==> config.mk <==
export PLATFORM = asap7
export DESIGN_NAME = car_motion_ctrl
export DESIGN_NICKNAME = d
export VERILOG_FILES = /design/src/rtl/elev_pkg.sv /design/src/rtl/tick_timer.sv /design/src/rtl/car_motion_ctrl.sv
export SDC_FILE = /design/constraint.sdc
export NUM_CORES = 1
export LEC_CHECK = 0
export BUFFER_PORTS_ARGS = -buffer_cell BUFx4_ASAP7_75t_R
export CORE_MARGIN = 1
export CORE_UTILIZATION = 55
export CORNER = BC
export CTS_CLUSTER_DIAMETER = 8
export CTS_CLUSTER_SIZE = 30
export DETAILED_ROUTE_END_ITERATION = 10
export PLACE_DENSITY = 0.79
export SLEW_MARGIN = 0
export SYNTH_ARGS = -nofsm -noshare
export SYNTH_HDL_FRONTEND = slang
export SYNTH_HIERARCHICAL = 1
export SYNTH_MINIMUM_KEEP_SIZE = 0
export SYNTH_SLANG_ARGS = --single-unit
export TNS_END_PERCENT = 100
==> constraint.sdc <==
# times in ps, capacitances in fF
create_clock -name clk -period 368 [get_ports clk]
set_clock_uncertainty 15 [all_clocks]
set_input_delay 73.6 -clock clk [delete_from_list [all_inputs] [get_ports clk]]
set_output_delay 73.6 -clock clk [all_outputs]
set_load 2 [all_outputs]
==> src/rtl/elev_pkg.sv <==
// Shared types and constants for the elevator car controller.
package elev_pkg;

  // Car controller states; encoding is exported on state_o for debug.
  typedef enum logic [2:0] {
    IDLE      = 3'd0,
    MOVE_UP   = 3'd1,
    MOVE_DOWN = 3'd2,
    EVAL      = 3'd3,
    DOOR_OPEN = 3'd4
  } state_e;

  // Direction modes from the request processor (2'b11 behaves as stop).
  localparam logic [1:0] MODE_STOP = 2'b00;
  localparam logic [1:0] MODE_UP   = 2'b01;
  localparam logic [1:0] MODE_DOWN = 2'b10;

  // One-hot floor positions.
  localparam logic [3:0] FLOOR1 = 4'b0001;
  localparam logic [3:0] FLOOR2 = 4'b0010;
  localparam logic [3:0] FLOOR3 = 4'b0100;
  localparam logic [3:0] FLOOR4 = 4'b1000;

endpackage

==> src/rtl/tick_timer.sv <==
// Down-counter shared between travel and dwell timing. Loads take priority
// over force_zero; the count saturates at zero so it can never underflow.
module tick_timer #(
  parameter int unsigned CNT_W = 8
) (
  input  logic             clk,
  input  logic             rst_n,
  input  logic             i_load,
  input  logic [CNT_W-1:0] i_load_val,
  input  logic             i_force_zero,
  output logic             o_zero
);

  logic [CNT_W-1:0] r_count;

  // Count register: load, force to zero, or decrement towards zero.
  always_ff @(posedge clk or negedge rst_n) begin
    if (!rst_n) begin
      r_count <= '0;
    end else if (i_load) begin
      r_count <= i_load_val;
    end else if (i_force_zero) begin
      r_count <= '0;
    end else if (r_count != '0) begin
      r_count <= r_count - 1'b1;
    end
  end

  assign o_zero = (r_count == '0);

endmodule

==> src/rtl/car_motion_ctrl.sv <==
// Car-side executor: moves the car one floor at a time, opens the door on a
// request hit and reports one-hot position, door and motion status.
module car_motion_ctrl
  import elev_pkg::*;
#(
  parameter int unsigned TRAVEL_TICKS = 64,
  parameter int unsigned DWELL_TICKS  = 96,
  parameter int unsigned CNT_W        = 8
) (
  input  logic       clk,
  input  logic       rst_n,
  input  logic [1:0] ud_mode,
  input  logic [3:0] eff_req,
  input  logic       open_btn,
  input  logic       close_btn,
  output logic [3:0] position,
  output logic       door_open,
  output logic       moving_up,
  output logic       moving_down,
  output logic       arrive,
  output logic [2:0] state_o
);

  localparam logic [CNT_W-1:0] TravelLoad = CNT_W'(TRAVEL_TICKS - 1);
  localparam logic [CNT_W-1:0] DwellLoad  = CNT_W'(DWELL_TICKS - 1);

  state_e           r_state, w_state_d;
  logic [3:0]       r_position, w_position_d;
  logic             r_dir_up, w_dir_up_d;
  logic             r_door_open, r_arrive;
  logic             w_hit, w_go_up, w_go_dn;
  logic             w_load, w_force_zero, w_zero;
  logic [CNT_W-1:0] w_load_val;

  assign w_hit   = |(eff_req & r_position);
  assign w_go_up = (ud_mode == MODE_UP) && (r_position != FLOOR4);
  assign w_go_dn = (ud_mode == MODE_DOWN) && (r_position != FLOOR1);

  tick_timer #(
    .CNT_W (CNT_W)
  ) u_tick_timer (
    .clk          (clk),
    .rst_n        (rst_n),
    .i_load       (w_load),
    .i_load_val   (w_load_val),
    .i_force_zero (w_force_zero),
    .o_zero       (w_zero)
  );

  // Next-state, position update and timer control.
  always_comb begin
    w_state_d    = r_state;
    w_position_d = r_position;
    w_dir_up_d   = r_dir_up;
    w_load       = 1'b0;
    w_load_val   = TravelLoad;
    w_force_zero = 1'b0;
    unique case (r_state)
      IDLE: begin
        if (w_hit || open_btn) begin
          w_state_d  = DOOR_OPEN;
          w_load     = 1'b1;
          w_load_val = DwellLoad;
        end else if (w_go_up) begin
          w_state_d  = MOVE_UP;
          w_dir_up_d = 1'b1;
          w_load     = 1'b1;
        end else if (w_go_dn) begin
          w_state_d  = MOVE_DOWN;
          w_dir_up_d = 1'b0;
          w_load     = 1'b1;
        end
      end
      MOVE_UP: begin
        if (w_zero) begin
          // Guard keeps position one-hot even if entered at the top floor.
          if (r_position != FLOOR4) w_position_d = r_position << 1;
          w_state_d = EVAL;
        end
      end
      MOVE_DOWN: begin
        if (w_zero) begin
          if (r_position != FLOOR1) w_position_d = r_position >> 1;
          w_state_d = EVAL;
        end
      end
      EVAL: begin
        if (w_hit) begin
          w_state_d  = DOOR_OPEN;
          w_load     = 1'b1;
          w_load_val = DwellLoad;
        end else if (r_dir_up && w_go_up) begin
          w_state_d = MOVE_UP;
          w_load    = 1'b1;
        end else if (!r_dir_up && w_go_dn) begin
          w_state_d = MOVE_DOWN;
          w_load    = 1'b1;
        end else begin
          w_state_d = IDLE;
        end
      end
      DOOR_OPEN: begin
        if (open_btn || w_hit) begin
          w_load     = 1'b1;
          w_load_val = DwellLoad;
        end else if (w_zero) begin
          w_state_d = IDLE;
        end else if (close_btn) begin
          w_force_zero = 1'b1;
        end
      end
      default: w_state_d = IDLE;
    endcase
  end

  // State, position and registered status outputs.
  always_ff @(posedge clk or negedge rst_n) begin
    if (!rst_n) begin
      r_state     <= IDLE;
      r_position  <= FLOOR1;
      r_dir_up    <= 1'b1;
      r_door_open <= 1'b0;
      r_arrive    <= 1'b0;
    end else begin
      r_state     <= w_state_d;
      r_position  <= w_position_d;
      r_dir_up    <= w_dir_up_d;
      r_door_open <= (w_state_d == DOOR_OPEN);
      r_arrive    <= (w_state_d == EVAL);
    end
  end

  assign position    = r_position;
  assign door_open   = r_door_open;
  assign arrive      = r_arrive;
  assign state_o     = r_state;
  assign moving_up   = (r_state == MOVE_UP);
  assign moving_down = (r_state == MOVE_DOWN);

endmodule

---- Word-level counts from Yosys, hierarchy flattened ----
Index checks and enable logic that the tools add are counted.
storage, ports and cells
  bits in registers ....................... 18
  input bits .............................. 10
  output and inout bits ................... 11
  logic and storage cells ................. 75
cells by class
  $add $sub $neg .......................... 1
  equality and inequality tests ........... 14
  muxes and demuxes ....................... 35
  bitwise operators ....................... 2
  reduce and logical (&&, ||, !) cells .... 17
operators by type and width
  operator                                                                  number
  8-bit 2-to-1 mux                                                          3
  3-bit 2-to-1 mux                                                          7
  4-bit 2-to-1 mux                                                          4
  7-bit 2-to-1 mux                                                          2
  7-bit one-hot mux with 2 select lines                                     1
  1-bit 2-to-1 mux                                                          13
  3-bit one-hot mux with 4 select lines                                     1
  3-bit by 2-bit == test with 1-bit output (second input constant)          3
  8-bit logical NOT                                                         1
  2-bit by 1-bit inequality test with 1-bit output (second input constant)  4
  4-bit one-hot mux with 2 select lines                                     1
  8-bit nonzero test                                                        1
  8-bit by 1-bit subtractor with 8-bit output (second input constant)       1
  3-bit == test (second input constant)                                     2
  5-bit AND reduction                                                       1
  4-bit AND                                                                 1
  1-bit logical AND                                                         4
  2-bit 2-to-1 mux                                                          2
  4-bit by 1-bit inequality test with 1-bit output (second input constant)  1
  4-bit inequality test (second input constant)                             1
  2-bit nonzero test                                                        2
  2-bit OR reduction                                                        2
  4-bit OR reduction                                                        1
  3-bit by 1-bit == test with 1-bit output (second input constant)          1
  other kinds (9)                                                           9

---- Logic depth before layout (Yosys ltp) ----
Gate-level depths: netlist (run 1).
  depth in word-level cells ............... 8
  gate-level depth with buffers ........... 9
  gate-level depth less buffers ........... 8

---- Cells and area by module ----
The synthesis (run 1) kept the hierarchy.
by module, submodules not included
  module           instances  cells an instance  area each (um2)
  car_motion_ctrl  1          79                 9.987
  tick_timer       1          54                 7.596

---- Worst setup path before layout (run 1) ----
OpenSTA, ideal clock, no wires.
  kind .................................... register to register
  start ................................... reg r_position[2], in the netlist position[2]
  end ..................................... reg u_tick_timer.r_count[4]
  data arrival time ....................... 238.3 ps
  required time ........................... 338.3 ps
  setup slack ............................. 99.9 ps
  stages on the path, launching flop included .. 10
  clock period less this slack ............ 268.1 ps
  cell sequence ........................... DFFASRHQNx1 > NAND2x1 > OR3x1 > AND3x1 > OA211x2 > AO221x1 > BUFx2 > OR2x2 > AOI211x1 > AO21x1
between the ends
  word-level cells in the longest chain between the ends .. 8
ends and longest elaborated chain
  item                                                                     line                    RTL
  start: declaration                                                       car_motion_ctrl.sv:28   logic [3:0] r_position, w_position_d;
  start signal: assignment                                                 car_motion_ctrl.sv:126  r_position <= w_position_d;
  4-bit by 1-bit inequality test with 1-bit output                         car_motion_ctrl.sv:37   assign w_go_dn = (ud_mode == MODE_DOWN) && (r_position != FLOOR1);
  1-bit logical AND                                                        car_motion_ctrl.sv:37
  1-bit logical AND                                                        car_motion_ctrl.sv:95   end else if (!r_dir_up && w_go_dn) begin
  1-bit 2-to-1 mux                                                         car_motion_ctrl.sv:95
  1-bit 2-to-1 mux                                                         car_motion_ctrl.sv:92   end else if (r_dir_up && w_go_up) begin
  1-bit 2-to-1 mux                                                         car_motion_ctrl.sv:88   if (w_hit) begin
  1-bit one-hot mux with 3 select lines (*)                                car_motion_ctrl.sv:58   unique case (r_state)
  via w_load                                                               car_motion_ctrl.sv:32   logic w_load, w_force_zero, w_zero;
  3-bit nonzero test (no source line) or 8-bit 2-to-1 mux (tied branches)  -
  end signal: assignment                                                   tick_timer.sv:21        r_count <= i_load_val;
  end signal: assignment                                                   tick_timer.sv:25        r_count <= r_count - 1'b1;
  end: declaration                                                         tick_timer.sv:14        logic [CNT_W-1:0] r_count;
Mark *: on every way through the listed nets, which the timed path passes. The rest lies on a longest branch.
A chain may end at the register's enable or synchronous reset.

---- Final worst setup path (run 1) ----
  start ................................... reg u_tick_timer.r_count[3]
  end ..................................... reg u_tick_timer.r_count[0]
between the ends
  word-level cells in the longest chain between the ends .. 6
ends and longest elaborated chain
  item                   line                    RTL
  8-bit logical NOT (*)  tick_timer.sv:29        assign o_zero = (r_count == '0);
  via w_zero             car_motion_ctrl.sv:32
  1-bit 2-to-1 mux (*)   car_motion_ctrl.sv:106  end else if (w_zero) begin
  1-bit 2-to-1 mux (*)   car_motion_ctrl.sv:103  if (open_btn || w_hit) begin
  1-bit 2-to-1 mux (*)   car_motion_ctrl.sv:58
  via w_force_zero       car_motion_ctrl.sv:32
  8-bit 2-to-1 mux       tick_timer.sv:22        end else if (i_force_zero) begin
  8-bit 2-to-1 mux       tick_timer.sv:20        end else if (i_load) begin
Marks and branches as above.

==> impl_results.md, run 1 <==
* TritonCTS Sinks at 17
* Area contributors post-synth: DFFASRHQNx1 (37%), AO21x1 (6.0%), AND3x1 (5.5%)
* Worst vdd ir at 5.36 mV
* Top cell type's share of synthesized area at between 30% and 40%
* RSZ-0062 raised after global routing: false
* Skew-Pair Late Insertion Delay at 33 ps
* Cell variety after synth at 36
* Hold Path Class: reg -> reg
* Postcts setup bufs at 0
* # DRC at 0
* Worst Tran Pin Value at 61.6 ps
* Synth Warn # at 33
* Site Rows at 20
* Htree depth at 1
* # Max-Cap Violations at 0
* Seq/Total Area, Yosys at 36.7%
* TritonCTS buffer count at 3
* # diodes at 0
* Critical path class: reg -> reg
* Worst slew margin at between 80% and 90%
* Syn Inst Count at about 130
* CP Capture Type: register
* Fill count at 175
* Resized Gates After CTS at 0
* First-pass GRT wire length at 569 µm
* Reg2reg path depth at 8
* Max Slew Vio Count at 0
* Core Region at 30.3 µm²
* Cell Area, Synth at roughly 18 µm²
* Setup TNS at 0 ps
* Clk pin slew, worst setup/hold paths at 22 ps
* Crit path largest cell delay at around 57 ps
* Ports at 21
* Leading area contributor after synthesis: DFFASRHQNx1
* Die height at 7.65 µm
* Seq cells post-synth at 17
* Final WL at 335 µm
* CP required at 374 ps
* Drt initial violations at 20
* Share of cells above drive strength 1 at 30.1%
* Status: complete, no violations
* Layout area overhead at 22.8%
* CTS tree: done
* Buffers on Ports at 20
* Clock Path Buffers at 2
* Chip width at 7.65 µm
* Hold buffers post-CTS at 0
* Wire per inst at 1.57 µm
* Grt ovf at 0
* Placer Congestion at 0.510
* Via density at 6.31
* Worst hold path depth at 1
* Fmax at 3400 MHz
* Vias in the first global route at 1302
* CP most frequent cell: NOR2x1
* Min Tclk post-route at 294 ps
* CP bufs+invs at 1
* Nets at about 180
* Final hold violations at 0
* Antenna-violating nets left at 0
* Startpoint types: register
* Initial DRT Pass Iterations at 4
* Pin count of the biggest net entering global routing at 18
* Mapped Avg Cell Area at 0.132 µm²
* Die ar. at 58.6 µm²
* Total GRT Usage at around 7.4%
* PD cells at a little under 9000 nW/µm²
* Dpl hpwl at 265 µm
* Root Buffer Master: BUFx2
* P_leak at 0.0117 µW
* CP Cell Sequence: AND4x1 -> NAND2x1 -> INVx1 -> NOR2x1 -> AND5x1 -> NOR2x1 -> NAND3x1 -> AND2x2
* Delay-heaviest family, CP: simple AND/OR/NAND/NOR gates
* Max Fanout on Critical Path at 8
* Crit path DAT at 299 ps
* Total number of vias at between 1000 and 1500
* Slowest-stage cell, CP: DFFASRHQNx1
* Final period util at 79.9%
* CP Depth at 8
* Setup violations, final at 0
* Final core utilization at between 70% and 80%
* Initial Util at between 50 and 60%
-- cells in the mapped netlist (all sizes together) --
library cell / number
INV: 22
DFFASRHQN: 17
AO21: 12
AND3: 11
AND2: 9
AO32: 8
NAND2: 7
BUF: 5
AO221: 4
NOR2: 4
OA21: 4
NAND3: 3
OAI21: 3
OR3: 3
AND4: 2
AND5: 2
AO22: 2
AOI211: 2
OA211: 2
OR2: 2
TIEHI: 2
AO31: 1
AOI21: 1
AOI221: 1
NOR3: 1
OAI22: 1
TIELO: 1
XNOR2: 1
-- placed cells by master (no fill, tap or decap), drive strengths merged, types with 3 or more instances in the layout --
cell type | netlist | layout
BUF | 5 | 25
TIEHI | 2 | 22
INV | 22 | 22
DFFASRHQN | 17 | 17
AO21 | 12 | 12
AND3 | 11 | 11
AND2 | 9 | 9
AO32 | 8 | 8
NAND2 | 7 | 7
NOR2 | 4 | 4
OA21 | 4 | 4
AO221 | 4 | 4
OR3 | 3 | 3
OAI21 | 3 | 3
NAND3 | 3 | 3
-- cell type report --
class | instances | area, µm² | share of cell area, %
repair buffers | 21 | 2.13 | 9.86
tie cells | 23 | 1.01 | 4.66
flip-flops and latches | 17 | 6.44 | 29.8
inverters | 22 | 1.25 | 5.81
clock buffers | 4 | 0.292 | 1.35
well taps | 40 | 1.17 | 5.40
multi-input cells | 86 | 9.30 | 43.1
-- per-layer routing --
layer,GRT usage (%),vias up,wire length [µm]
M7,0,-,0
M3,15.6,86,175
M2,15.2,716,117
M5,2.74,0,10
M1,-,528,-
M6,0,0,0
M4,2.61,13,32
-- worst reg2reg max path, delay by kind of cell, from the launching register on --
| family | cells | stage delay [ps] |
|---|---|---|
| AND/OR/NAND/NOR | 7 | 187 |
| flip-flops | 1 | 57 |
| buffers and inverters | 1 | 23 |
-- power breakdown --
part | switching, µW | total, µW | internal [µW]
clock network | 21.9 | 36.4 | 14.5
registers | 15.5 | 82.9 | 67.4
logic | 37.0 | 72.5 | 35.5
total | 74.4 | 192 | 117
-- stage by stage --
stage / area [µm²] / total power [µW] / worst slack, ps / std cells / hold slack, ps
finish: 21.6 / 192 / 74.1 / 213 / 27.1
global route: 21.6 / 199 / 64.7 / 213 / 25.7
CTS: 21.6 / 192 / 74.8 / 213 / 26.8
detailed placement: 21.3 / 157 / 70.6 / 209 / 26.7
global placement: 21.3 / 156 / 75.2 / 209 / 26.7
floorplan: 18.5 / 147 / 99.9 / 153 / 24.3
-- cells by family after synthesis --
kind of cell           share of synthesized area [%]
other                                          0.746
AND/OR/NAND/NOR                                 24.1
buffers and inverters                           9.70
flip-flops                                      36.7
AO/OA/AOI/OAI                                   27.9
XOR/XNOR                                       0.912
-- path summary, 6_finish.rpt --
path | from | endpoint | slack [ps]
max | u_tick_timer/r_count[3] | u_tick_timer/r_count[0] | 74
min | r_dir_up | r_dir_up | 27
max reg2reg | u_tick_timer/r_count[3] | u_tick_timer/r_count[0] | 74
min reg2reg | r_dir_up | r_dir_up | 27
max in group asynchronous | rst_n | position[0] | 287
min in group asynchronous | rst_n | u_tick_timer/r_count[4] | 27
-- state kept, by name (all words and copies together) (netlist names) --
name / count
arrive: 1
state_o: 2
r_dir_up: 1
u_tick_timer/r_count: 8
position: 4
door_open: 1
(Power assumes the default switching activity.)
==> run 2: changes to the inputs <==
Clock period 368 ps to 295 ps, I/O delays scaled along.
==> run 2 against run 1 <==
Fmax rose by 3.9%. Worst hold slack got worse by 16 ps. Non-clock buffer count rose by 4. Die area did not move. Clock-buffer cell count did not move. Register-to-register slack got worse by 62 ps. Design area rose by 2.4%. Core utilization rose by 1.7 points. Via count rose by 1.6%. Combinational power rose by 36%. Worst setup slack got worse by 62 ps. Largest cell class unchanged. Highest routed layer unchanged.
==> impl_results.md, run 2 (synthesis results as in run 1) <==
* Status: complete, no violations
* PD cells at 12000 nW/µm² (+35%)
* Via density at 6.29 (-0.24%)
* Resized Gates After CTS at 0 (unchanged)
* Pin count of the biggest net entering global routing at 18 (unchanged)
* Commonest cells after routing, fill and taps aside: TIEHIx1 (22), BUFx4 (20), INVx1 (17), DFFASRHQNx1 (17), AO21x1 (12)
* P_leak at 0.0123 µW (+4.8%)
* Setup violations, final at 0 (unchanged)
* Htree depth at 1 (unchanged)
* Die ar. at 58.6 µm² (unchanged)
* Final WL at 334 µm (-0.30%)
* DR WL M4 at 35 µm (+9.4%)
* Initial Util at 58.0% (unchanged)
* Wire per inst at 1.54 µm (-2.1%)
* Drt initial violations at 41 (+110%)
* Initial DRT Pass Iterations at 3 (-1)
* Nets at 188 (+2.2%)
* Antenna-violating nets left at 0 (unchanged)
* Layout area overhead at 25.7%
* Clock Path Buffers at 2 (unchanged)
* Sequential share of power at 38.0% (-5.2 points)
* Reg2reg path depth at 8 (unchanged)
* Buffers on Ports at 20 (unchanged)
* Final period util at 95.9% (+16 points)
* Max reg flops at 8 (unchanged)
* Skew-Pair Late Insertion Delay at 34 ps (about the same)
* # Max-Cap Violations at 0 (unchanged)
* First-pass GRT wire length at 577 µm (+1.4%)
* Final hold violations at 0 (unchanged)
* # DRC at 0 (unchanged)
* TritonCTS Sinks at 17 (unchanged)
* Psw at 95.0 µW (+28%)
* Clock share of power at 24.7% (+5.7 points)
* Worst slew margin at 82.1% (+1.4 points)
* # diodes at 0 (unchanged)
* Critical path class: reg -> reg
* Worst vdd ir at 6.82 mV (+27%)
* Die height at 7.65 µm (unchanged)
* CTS tree: done
* Fmax at 3540 MHz (+3.9%)
* Share of cells above drive strength 1 at 31.6% (+1.6 points)
* Sw Ratio at 35.9% (-2.9 points)
* Final core utilization at 72.9% (+1.7 points)
* Ports at 21 (unchanged)
* Hold Path Class: in -> async
* Internal power at 170 µW (+44%)
* Fill count at 158 (-9.7%)
* Core Region at 30.3 µm² (unchanged)
* Min Tclk post-route at 283 ps (-11.1 ps)
* Crit path DAT at 291 ps (-9 ps)
* Dpl hpwl at 272 µm (+2.6%)
* M3 WL at 176 µm (+0.57%)
* DRT M2 WL at 111 µm (-5.1%)
* R2R Path Start: position[1]
* Total number of vias at 1365 (+1.6%)
* Postcts setup bufs at 0 (unchanged)
* Placer Congestion at 0.515 (+0.96%)
* Site Rows at 20 (unchanged)
* Grt ovf at 0 (unchanged)
* CP required at 303 ps (-71 ps)
* Setup TNS at 0 ps (unchanged)
* Max Slew Vio Count at 0 (unchanged)
* Total GRT Usage at 7.47% (+0.053 points)
* Max Fanout on Critical Path at 12 (+4)
* Clk pin slew, worst setup/hold paths at 24 ps (+2 ps)
* Hold buffers post-CTS at 0 (unchanged)
* CP Capture Type: register
* Vias in the first global route at 1362 (+4.6%)
* Startpoint types: register
* Largest reg by FF count: u_tick_timer/r_count
* Worst Tran Pin Value at 57.2 ps (-4.44 ps)
* RSZ-0062 raised after global routing: false
* Comb power frac at 37.3% (-0.5 points)
* R2R setup slack at 12 ps (-62 ps)
* Root Buffer Master: BUFx2
* FF-to-FF End: u_tick_timer/r_count[0]
* TritonCTS buffer count at 3 (unchanged)
* Chip width at 7.65 µm (unchanged)
* Most common cell after layout, fill and taps aside: TIEHIx1
==> run 2: changes by cell type in the layout (fill, tap and decap cells not counted), sizes merged <==
cell,before,now
BUF,25,29
==> run 2: worst max-delay path by stage <==
| stage | from | to | slack (ps) | depth (start not counted) |
|---|---|---|---|---|
| after global placement | eff_req[1] | u_tick_timer/r_count[3] | 17 | 8 |
| after detailed placement | eff_req[1] | u_tick_timer/r_count[4] | 11 | 8 |
| after CTS | position[1] | u_tick_timer/r_count[0] | 12 | 8 |
| after floorplan | position[2] | u_tick_timer/r_count[4] | 27 | 9 |
| after global routing | position[1] | u_tick_timer/r_count[0] | 3 | 8 |
| final | position[1] | u_tick_timer/r_count[0] | 12 | 8 |
==> run 2: power groups by stage <==
stage	sequential [µW]	combinational [µW]	clock [µW]
4_1_cts	101	98.8	66.3
3_3_place_gp	103	97.8	0
5_1_grt	102	103	68.9
2_1_floorplan	101	82.1	0
3_5_place_dp	103	98.5	0
6_report	101	98.8	65.3
==> run 2: area by class of cell <==
type	instances	area (µm²)	share of cell area, %
clock buffers	4	0.452	2.04
inverters	22	1.25	5.67
multi-input cells	86	9.30	42.1
flip-flops and latches	17	6.44	29.2
well taps	40	1.17	5.28
tie cells	23	1.01	4.55
repair buffers	25	2.48	11.2
==> run 2: critical path: stages, from the launching register on <==
cell and delay, ps:
DFFASRHQNx1 56, NAND2x1 19, OR3x1 15, AND3x1 26, AO221x1 23, AO221x1 40
NOR2x1 33, NAND3x1 25, AND2x2 18
==> run 2: metrics by stage <==
stage	setup slack, ps	power, µW	cells	hold WS, ps	cell area [µm²]
after floorplan	26.9	183	153	18.2	18.5
after global placement	17.0	200	213	26.5	21.7
after detailed placement	10.7	201	213	26.7	21.7
after CTS	12.0	266	217	11.5	22.1
after global routing	3.21	274	217	10.3	22.1
final	12.1	265	217	11.2	22.1
==> run 2: per-layer routing <==
layer  share of wire [%]  track usage [%]  vias up
M1                     -                -      536
M2                    33             14.6      719
M3                    53             16.2       94
M4                    10             2.83       16
M5                   3.3             2.60        0
M6                     0                0        0
M7                     0                0        -
==> run 3: changes to the inputs <==
Settings changed: CORE_MARGIN 1 to not set, CTS_BUF_LIST set to BUFx4_ASAP7_75t_R BUFx8_ASAP7_75t_R.
==> run 3 against run 2 <==
Design area decreased by 0.40%. Cell count stayed put. Clock power is 16% lower. Critical endpoint unchanged. Largest cell class unchanged.
==> impl_results.md, run 3 (synthesis results as in run 1) <==
* Status: complete, no violations
* Final hold violations at 0 (unchanged)
* TritonCTS Sinks at 17 (unchanged)
* Pin count of the biggest net entering global routing at 18 (unchanged)
* Worst Tran Pin Value at 57.5 ps (+0.354 ps)
* Fill count at 161 (+1.9%)
* Htree depth at 1 (unchanged)
* Die height at 7.65 µm (unchanged)
* Hold buffers post-CTS at 0 (unchanged)
* CP Cell Sequence: NAND2x1 -> OR3x1 -> AND3x1 -> AO221x1 -> AO221x1 -> NOR2x1 -> NAND3x1 -> AND2x2
* Critical path class: reg -> reg
* CP most frequent cell: AO221x1
* Reg2reg path depth at 8 (unchanged)
* Crit path largest cell delay at 55 ps (-2 ps)
* P_leak at 0.0122 µW (-0.80%)
* Worst slack at placement at 10.7 ps (unchanged)
* Most common cell after layout, fill and taps aside: BUFx4
* CP endpoint: u_tick_timer/r_count[0]
* PD cells at 11600 nW/µm² (-3.4%)
* Setup violations, final at 0 (unchanged)
* Max Slew Vio Count at 0 (unchanged)
* Setup ws final at 11.9 ps (-0.219 ps)
* Final WL at 337 µm (+0.90%)
* Share of cells above drive strength 1 at 31.6% (unchanged)
* Total number of vias at 1361 (-0.29%)
* RSZ-0062 raised after global routing: false
* Worst vdd ir at 7.12 mV (+4.3%)
* Total GRT Usage at 7.50% (+0.037 points)
* First-pass GRT wire length at 580 µm (+0.52%)
* Chip width at 7.65 µm (unchanged)
* Antenna-violating nets left at 0 (unchanged)
* Nets at 188 (unchanged)
* CP required at 307 ps (+4 ps)
* Buffers on Ports at 20 (unchanged)
* CP Capture Type: register
* Fmax at 3530 MHz (about the same)
* Grt ovf at 0 (unchanged)
* Wire per inst at 1.55 µm (+0.90%)
* Initial DRT Pass Iterations at 3 (unchanged)
* Final total power at 255 µW (-3.8%)
* FF-to-FF End: u_tick_timer/r_count[0]
* Final core utilization at 72.6% (-0.29 points)
* Skew-Pair Late Insertion Delay at 39 ps (+5 ps)
* Site Rows at 20 (unchanged)
* Worst slew margin at 82.0% (-0.11 points)
* Ports at 21 (unchanged)
* Core Region at 30.3 µm² (unchanged)
* # DRC at 0 (unchanged)
* Postcts setup bufs at 0 (unchanged)
* Initial Util at 58.0% (unchanged)
* Dpl hpwl at 272 µm (unchanged)
* Commonest cells after routing, fill and taps aside: BUFx4 (23), TIEHIx1 (22), INVx1 (17), DFFASRHQNx1 (17), AO21x1 (12)
* # Max-Cap Violations at 0 (unchanged)
* Die ar. at 58.6 µm² (unchanged)
* R2R setup slack at 12 ps (about the same)
* Post-Place Cells at 213 (unchanged)
* Hold Path Class: in -> async
* Slowest-stage cell, CP: DFFASRHQNx1
* TritonCTS buffer count at 3 (unchanged)
* Final period util at 96.0% (about the same)
* CP startpoint: position[1]
* # diodes at 0 (unchanged)
* Drt initial violations at 36 (-12%)
* Largest reg by FF count: u_tick_timer/r_count
* Crit path DAT at 295 ps (+4 ps)
* Clock Path Buffers at 2 (unchanged)
* Root Buffer Master: BUFx4
* Max reg flops at 8 (unchanged)
* Placer Congestion at 0.515 (unchanged)
* CTS tree: done
* Layout area overhead at 25.2%
* R2R Path Start: position[1]
* Setup TNS at 0 ps (unchanged)
* Min Tclk post-route at 283 ps (+0.219 ps)
* Startpoint types: register
* Final Non-Filler Cells at 217 (unchanged)
* Clk pin slew, worst setup/hold paths at 16 ps (-8 ps)
* Vias in the first global route at 1364 (+0.15%)
* Max Fanout on Critical Path at 12 (unchanged)
* Resized Gates After CTS at 0 (unchanged)
* Via density at 6.27 (-0.29%)
-- run 3: cell count changes in the layout (fill, tap and decap cells not counted) --
cell    change
BUFx4       +3
INVx2       +1
BUFx2       -3
BUFx12      -1
-- run 3: where the power goes --
part	leakage (µW)	internal (µW)	switching, µW
logic	0.0101	49.1	49.7
registers	0.00187	84.4	16.6
clock network	0.000261	25.5	29.2
total	0.0122	159	95.5
-- run 3: critical path, delay by kind of cell (launching register included) --
kind | cells | cell delay [ps]
and+or+nand+nor | 6 | 138
AOI/OAI and AO/OA | 2 | 63
DFF | 1 | 55
-- run 3: cell type report --
type | instances | area, µm² | area share (%)
Clock buffer | 3 | 0.306 | 1.39
Clock inverter | 1 | 0.0583 | 0.265
Sequential cell | 17 | 6.44 | 29.3
Inverter | 22 | 1.25 | 5.70
Tap cell | 40 | 1.17 | 5.30
Multi-Input combinational cell | 86 | 9.30 | 42.3
Tie cell | 23 | 1.01 | 4.57
Timing Repair Buffer | 25 | 2.48 | 11.3
-- run 3: through the flow --
step	area, µm²	hold slack [ps]
after floorplan	18.5	18.2
after global placement	21.7	26.5
after detailed placement	21.7	26.7
after CTS	22.0	9.00
after global routing	22.0	8.79
final	22.0	8.39
-- run 3: per-layer routing --
layer  wire length (µm)  vias to the layer above  global-route usage (%)  share of wire (%)
M4                   34                       18                    2.83                 10
M6                    0                        0                       0                  0
M1                    -                      536                       -                  -
M7                    0                        -                       0                  0
M5                   13                        0                    2.67                3.9
M3                  176                       91                    16.2                 52
M2                  113                      716                    14.8                 34
-- run 3: worst min path at each step --
stage	slack, ps	startpoint	cells after the start	endpoint
after global placement	27	r_dir_up	1	r_dir_up
after detailed placement	27	r_dir_up	1	r_dir_up
after floorplan	18	rst_n	0	position[0]
after global routing	9	rst_n	1	u_tick_timer/r_count[3]
final	8	rst_n	1	u_tick_timer/r_count[3]
after CTS	9	rst_n	1	u_tick_timer/r_count[3]
